## config.mk

```make
export PLATFORM = ihp-sg13g2
export DESIGN_NAME = delay_sample_accumulator
export DESIGN_NICKNAME = d
export VERILOG_FILES = /design/src/rtl/delay_meas_pkg.sv /design/src/rtl/delay_stat_update.sv /design/src/rtl/delay_sample_accumulator.sv
export SDC_FILE = /design/constraint.sdc
export NUM_CORES = 1
export LEC_CHECK = 0
export ABC_AREA = 0
export CORE_MARGIN = 24
export CORE_UTILIZATION = 57
export DETAILED_ROUTE_END_ITERATION = 12
export DONT_BUFFER_PORTS = 1
export PLACE_DENSITY_LB_ADDON = 0.08
export SLEW_MARGIN = 5
export SYNTH_ARGS = -nofsm -noshare
export SYNTH_HDL_FRONTEND = slang
export SYNTH_SLANG_ARGS = --single-unit
```

## constraint.sdc

```tcl
create_clock -name clk -period 2.4 [get_ports clk]
set_input_delay 0.72 -clock clk [delete_from_list [all_inputs] [get_ports clk]]
set_output_delay 0.72 -clock clk [all_outputs]
set_load 0.02 [all_outputs]
```

## src/rtl/delay_meas_pkg.sv

```systemverilog
// Shared types and constants for the path-delay measurement back end.
package delay_meas_pkg;

  typedef enum logic [2:0] {
    IDLE,
    WAIT_LAUNCH,
    MEASURE,
    WAIT_FIN,
    REPORT
  } state_e;

  localparam int DEF_CNT_W      = 8;
  localparam int DEF_NUM_TRIALS = 16;

  // Saturation value of a counter of the given width.
  function automatic logic [31:0] cnt_max(input int unsigned w);
    return (32'd1 << w) - 32'd1;
  endfunction

endpackage

```

## src/rtl/delay_stat_update.sv

```systemverilog
// Next-value logic for the running sum/min/max given a newly captured sample.
module delay_stat_update #(
  parameter int CNT_W = 8,
  parameter int SUM_W = 13
) (
  input  logic [SUM_W-1:0] sum_i,
  input  logic [CNT_W-1:0] min_i,
  input  logic [CNT_W-1:0] max_i,
  input  logic [CNT_W-1:0] sample_i,
  output logic [SUM_W-1:0] sum_o,
  output logic [CNT_W-1:0] min_o,
  output logic [CNT_W-1:0] max_o
);

  assign sum_o = sum_i + SUM_W'(sample_i);
  assign min_o = (sample_i < min_i) ? sample_i : min_i;
  assign max_o = (sample_i > max_i) ? sample_i : max_i;

endmodule

```

## src/rtl/delay_sample_accumulator.sv

```systemverilog
// Counts pathInput-high cycles up to each ld_reg strobe and accumulates
// sum/min/max over a run of NUM_TRIALS trials, reported under valid/ready.
//
//   state       | meaning
//   IDLE        | waiting for arm
//   WAIT_LAUNCH | waiting for the controller to raise path_input
//   MEASURE     | counting cycles until ld_reg (or saturation)
//   WAIT_FIN    | sample taken, waiting for fin to close the trial
//   REPORT      | results held, waiting for result_ready
module delay_sample_accumulator
  import delay_meas_pkg::*;
#(
  parameter int CNT_W      = DEF_CNT_W,
  parameter int NUM_TRIALS = DEF_NUM_TRIALS,
  parameter int SUM_W      = CNT_W + $clog2(NUM_TRIALS + 1),
  localparam int TD_W      = $clog2(NUM_TRIALS + 1)
) (
  input  logic             clk,
  input  logic             rst_n,
  input  logic             arm,
  input  logic             path_input,
  input  logic             ld_reg,
  input  logic             fin,
  output logic             busy,
  output logic             result_valid,
  input  logic             result_ready,
  output logic [SUM_W-1:0] sample_sum,
  output logic [CNT_W-1:0] sample_min,
  output logic [CNT_W-1:0] sample_max,
  output logic [TD_W-1:0]  trials_done,
  output logic             timeout
);

  localparam logic [CNT_W-1:0] CNT_SAT = CNT_W'(cnt_max(CNT_W));
  localparam logic [TD_W-1:0]  TD_END  = TD_W'(NUM_TRIALS);

  state_e           state_q;
  logic [CNT_W-1:0] cnt_q;
  logic [SUM_W-1:0] sum_q, sum_d;
  logic [CNT_W-1:0] min_q, min_d;
  logic [CNT_W-1:0] max_q, max_d;
  logic [TD_W-1:0]  td_q, td_d;
  logic             timeout_q;
  logic             busy_q;
  logic             valid_q;

  delay_stat_update #(
    .CNT_W (CNT_W),
    .SUM_W (SUM_W)
  ) u_stat (
    .sum_i    (sum_q),
    .min_i    (min_q),
    .max_i    (max_q),
    .sample_i (cnt_q),
    .sum_o    (sum_d),
    .min_o    (min_d),
    .max_o    (max_d)
  );

  assign td_d = td_q + 1'b1;

  always_ff @(posedge clk or negedge rst_n) begin
    if (!rst_n) begin
      state_q   <= IDLE;
      cnt_q     <= '0;
      sum_q     <= '0;
      min_q     <= '1;
      max_q     <= '0;
      td_q      <= '0;
      timeout_q <= 1'b0;
      busy_q    <= 1'b0;
      valid_q   <= 1'b0;
    end else begin
      case (state_q)
        IDLE: begin
          if (arm) begin
            sum_q     <= '0;
            min_q     <= '1;
            max_q     <= '0;
            td_q      <= '0;
            timeout_q <= 1'b0;
            busy_q    <= 1'b1;
            state_q   <= WAIT_LAUNCH;
          end
        end
        WAIT_LAUNCH: begin
          if (path_input) begin
            cnt_q   <= CNT_W'(1);
            state_q <= MEASURE;
          end
        end
        MEASURE: begin
          // ld_reg outranks path_input: the capture edge never increments.
          if (ld_reg) begin
            sum_q   <= sum_d;
            min_q   <= min_d;
            max_q   <= max_d;
            state_q <= WAIT_FIN;
          end else if (path_input && (cnt_q == CNT_SAT)) begin
            timeout_q <= 1'b1;
            valid_q   <= 1'b1;
            state_q   <= REPORT;
          end else if (path_input) begin
            cnt_q <= cnt_q + 1'b1;
          end
        end
        WAIT_FIN: begin
          if (fin) begin
            td_q <= td_d;
            if (td_d == TD_END) begin
              valid_q <= 1'b1;
              state_q <= REPORT;
            end else begin
              state_q <= WAIT_LAUNCH;
            end
          end
        end
        REPORT: begin
          if (result_ready) begin
            valid_q <= 1'b0;
            busy_q  <= 1'b0;
            state_q <= IDLE;
          end
        end
        default: begin
          busy_q  <= 1'b0;
          valid_q <= 1'b0;
          state_q <= IDLE;
        end
      endcase
    end
  end

  assign busy         = busy_q;
  assign result_valid = valid_q;
  assign sample_sum   = sum_q;
  assign sample_min   = min_q;
  assign sample_max   = max_q;
  assign trials_done  = td_q;
  assign timeout      = timeout_q;

endmodule
```

==> out/results.ini <==
[clock_tree]
clk_latency_ns = 0.23
hold_buffers = 0
clock_sinks = 48
cts_made_buffers = 9
cts_setup_buffers = 0
cts_tree = built
root_buffer = buf_4
cts_resized = 0
htreeDepth = 3
path_clk_slew_ns = 0.05
cts.path.max_buffers = 2

[finish]
final_net_count = 416
antenna_cells = 0
multi_input_area_sq_um = 2810
nFillCells = 514
stdcell_area_sq_um = 5640
areaGrowthSynthToFinish_pct = 1.57
regArea_sq_um = 2350
drive_above_1_share_pct = 3.93
final_cells = 407
fin_util_pct = 60.6

[global_routing]
grt_pass1_wl_um = 17500
grt_use_metal3_pct = 11.1
use_metal4_pct = 0
overflow = 0
grt_pass1_vias = 2728
antenna_found_initial = 0
use_metal2_pct = 17.7
busiest_layer = Metal2
grt_usage_pct = 6.99
grt_max_degree = 49

[route]
via_per_inst = 6.79
wl_metal2_um = 5470
drt-initial-drc-count = 227
drtPass1Iterations = 4
drc = 0
wl_per_cell_um = 26.0
ant_nets = 0
vias = 2763
wl_metal4_um = 378
wirelength_um = 10600
dr_wl_metal3_um = 4740

[sta]
rsz0062_at_grt = false
hold_slack_ns = 0.291
layout_worst_path_cycle_share_pct = 74.9
tns_ns = 0
finalHoldViolCount = 0
finClkSkew_ns = 0.00637
finalCriticalPeriod_ns = 1.80
worst_pin_slew_ns = 0.341
drv_fanout = 0
max_slew_margin_pct = 86.4
max_freq_mhz = 556
final_max_slew_viol_count = 0
setup_viol = 0

[floorplan]
core-area_sq_um = 9300
dieArea_sq_um = 21500
rows = 25
nWellTaps = 0
start_util_pct = 59.7
die_w_um = 147
die_h_um = 147
ios = 44

[power]
leakagePower_nw = 248
cellPowerDensity_nw_per_um2 = 448
vdd_ir_drop_max_uv = 3770

[run_status]
status = finished clean

[min_path]
hp-class = reg2reg
min_delay_path_depth = 2
min_from = sample_min[3]$_DFFE_PN1P_
min_to = sample_min[3]$_DFFE_PN1P_

[logic_synthesis]
yosysUniqueCellTypes = 34
yosys-top-cells-count = 50 x o21ai_1, 48 x dfrbpq_1, 47 x nand2_1
synth_area_sq_um = 5550
seq_area_frac_synth_pct = 42.4
avgSynthCellArea_sq_um = 14.2
ys_ff_latch = 48
synthFlopType = dfrbpq_1
synth_area_leaders = dfrbpq_1 42%, o21ai_1 8.2%, nand2_1 6.1%
synth_nets = 398
yosys.area.top_type = dfrbpq_1
syn-instance-count = 391
synth_most_common_cell = o21ai_1
netlist.area_leader.share_pct = 42.4
ys_warn_count = 1

[placement]
io_buffers = 0
dpl-instance-area_sq_um = 5500
dp.cells = 398
hpwlAfterDp_um = 8090
place_congestion = 0.495

[worst_setup_path]
r2r_cells = 9
crit_required_ns = 2.52
start_kind = register
timing.rr.end = sample_sum[10]$_DFFE_PN0P_
r2r_start = sample_sum[2]$_DFFE_PN0P_
rrSetupSlack_ns = 0.60
path_class = reg2reg
critPathArrivalTime_ns = 1.92
worstSetupEndpointType = register
crit_fanout = 8

[job]
max-cap-violations = 0

==> layout by cell type (no fill, tap or decap), drive strengths merged, types with 3 or more instances in the layout <==
cell    count
a21o       12
a21oi      24
a221oi      8
a22oi       4
and2       14
and3        3
buf        35
dfrbpq     48
inv        28
nand2      48
nand2b      7
nand3      11
nand3b      4
nand4      12
nor2       42
nor2b       4
nor3       21
nor4        5
o21ai      50
or2         5
or3         7
or4         3
xnor2       9
==> power breakdown <==
part           internal [mW]  switching (mW)
sequential              1.32           0.151
clock                  0.138           0.172
combinational          0.254           0.492
total                   1.71           0.815
==> through the flow <==
step / total power [mW] / setup WS, ns
3_5_place_dp: 2.24 / 0.598
5_1_grt: 2.70 / 0.428
2_1_floorplan: 2.06 / 0.743
6_report: 2.53 / 0.602
4_1_cts: 2.55 / 0.584
3_3_place_gp: 2.22 / 0.610
==> how the worst max path moves through the flow <==
stage / cells after the start / end / start / slack (ns)
after floorplan: 6 / state_q[0]$_DFFE_PN0P_ / fin / 0.74
after global placement: 6 / state_q[0]$_DFFE_PN0P_ / arm / 0.61
after detailed placement: 8 / sample_sum[6]$_DFFE_PN0P_ / ld_reg / 0.60
after CTS: 9 / sample_sum[10]$_DFFE_PN0P_ / sample_sum[2]$_DFFE_PN0P_ / 0.58
after global routing: 9 / sample_sum[10]$_DFFE_PN0P_ / sample_sum[2]$_DFFE_PN0P_ / 0.43
final: 9 / sample_sum[10]$_DFFE_PN0P_ / sample_sum[2]$_DFFE_PN0P_ / 0.60
==> registers in the layout (all words and copies together), names as in the netlist <==
register / flops
sample_sum: 13
cnt_q: 8
sample_max: 8
sample_min: 8
trials_done: 5
state_q: 3
busy: 1
result_valid: 1
timeout: 1
==> cell families after synthesis <==
| logic type | count (synthesis) | share of synthesized area, % |
|---|---|---|
| flip-flops | 48 | 42.4 |
| multiplexers | 1 | 0.360 |
| buffers and inverters | 47 | 6.97 |
| XOR/XNOR | 10 | 2.62 |
| AND/OR/NAND/NOR | 187 | 29.9 |
| AO/OA/AOI/OAI | 98 | 17.8 |
==> metal layers <==
layer	vias to the layer above	share of wire, %
Metal5	-	0
Metal2	1279	52
Metal3	63	45
Metal1	1421	-
Metal4	0	3.6
==> worst max-delay path, stage by stage (launching register included) <==
cell      delay [ns]
dfrbpq_1        0.32
nand4_1         0.15
and4_1          0.13
a221oi_1        0.31
o21ai_1         0.19
nand3_1         0.10
a21oi_2         0.09
buf_1           0.14
or4_1           0.21
nand3_1         0.05
==> area by class of cell <==
cell class	count	share of cell area, %
multi-input cells	296	49.9
flip-flops and latches	48	41.7
repair buffers	26	3.35
inverters	28	2.74
clock buffers	9	2.32
Power figures use the tool's default switching activity.
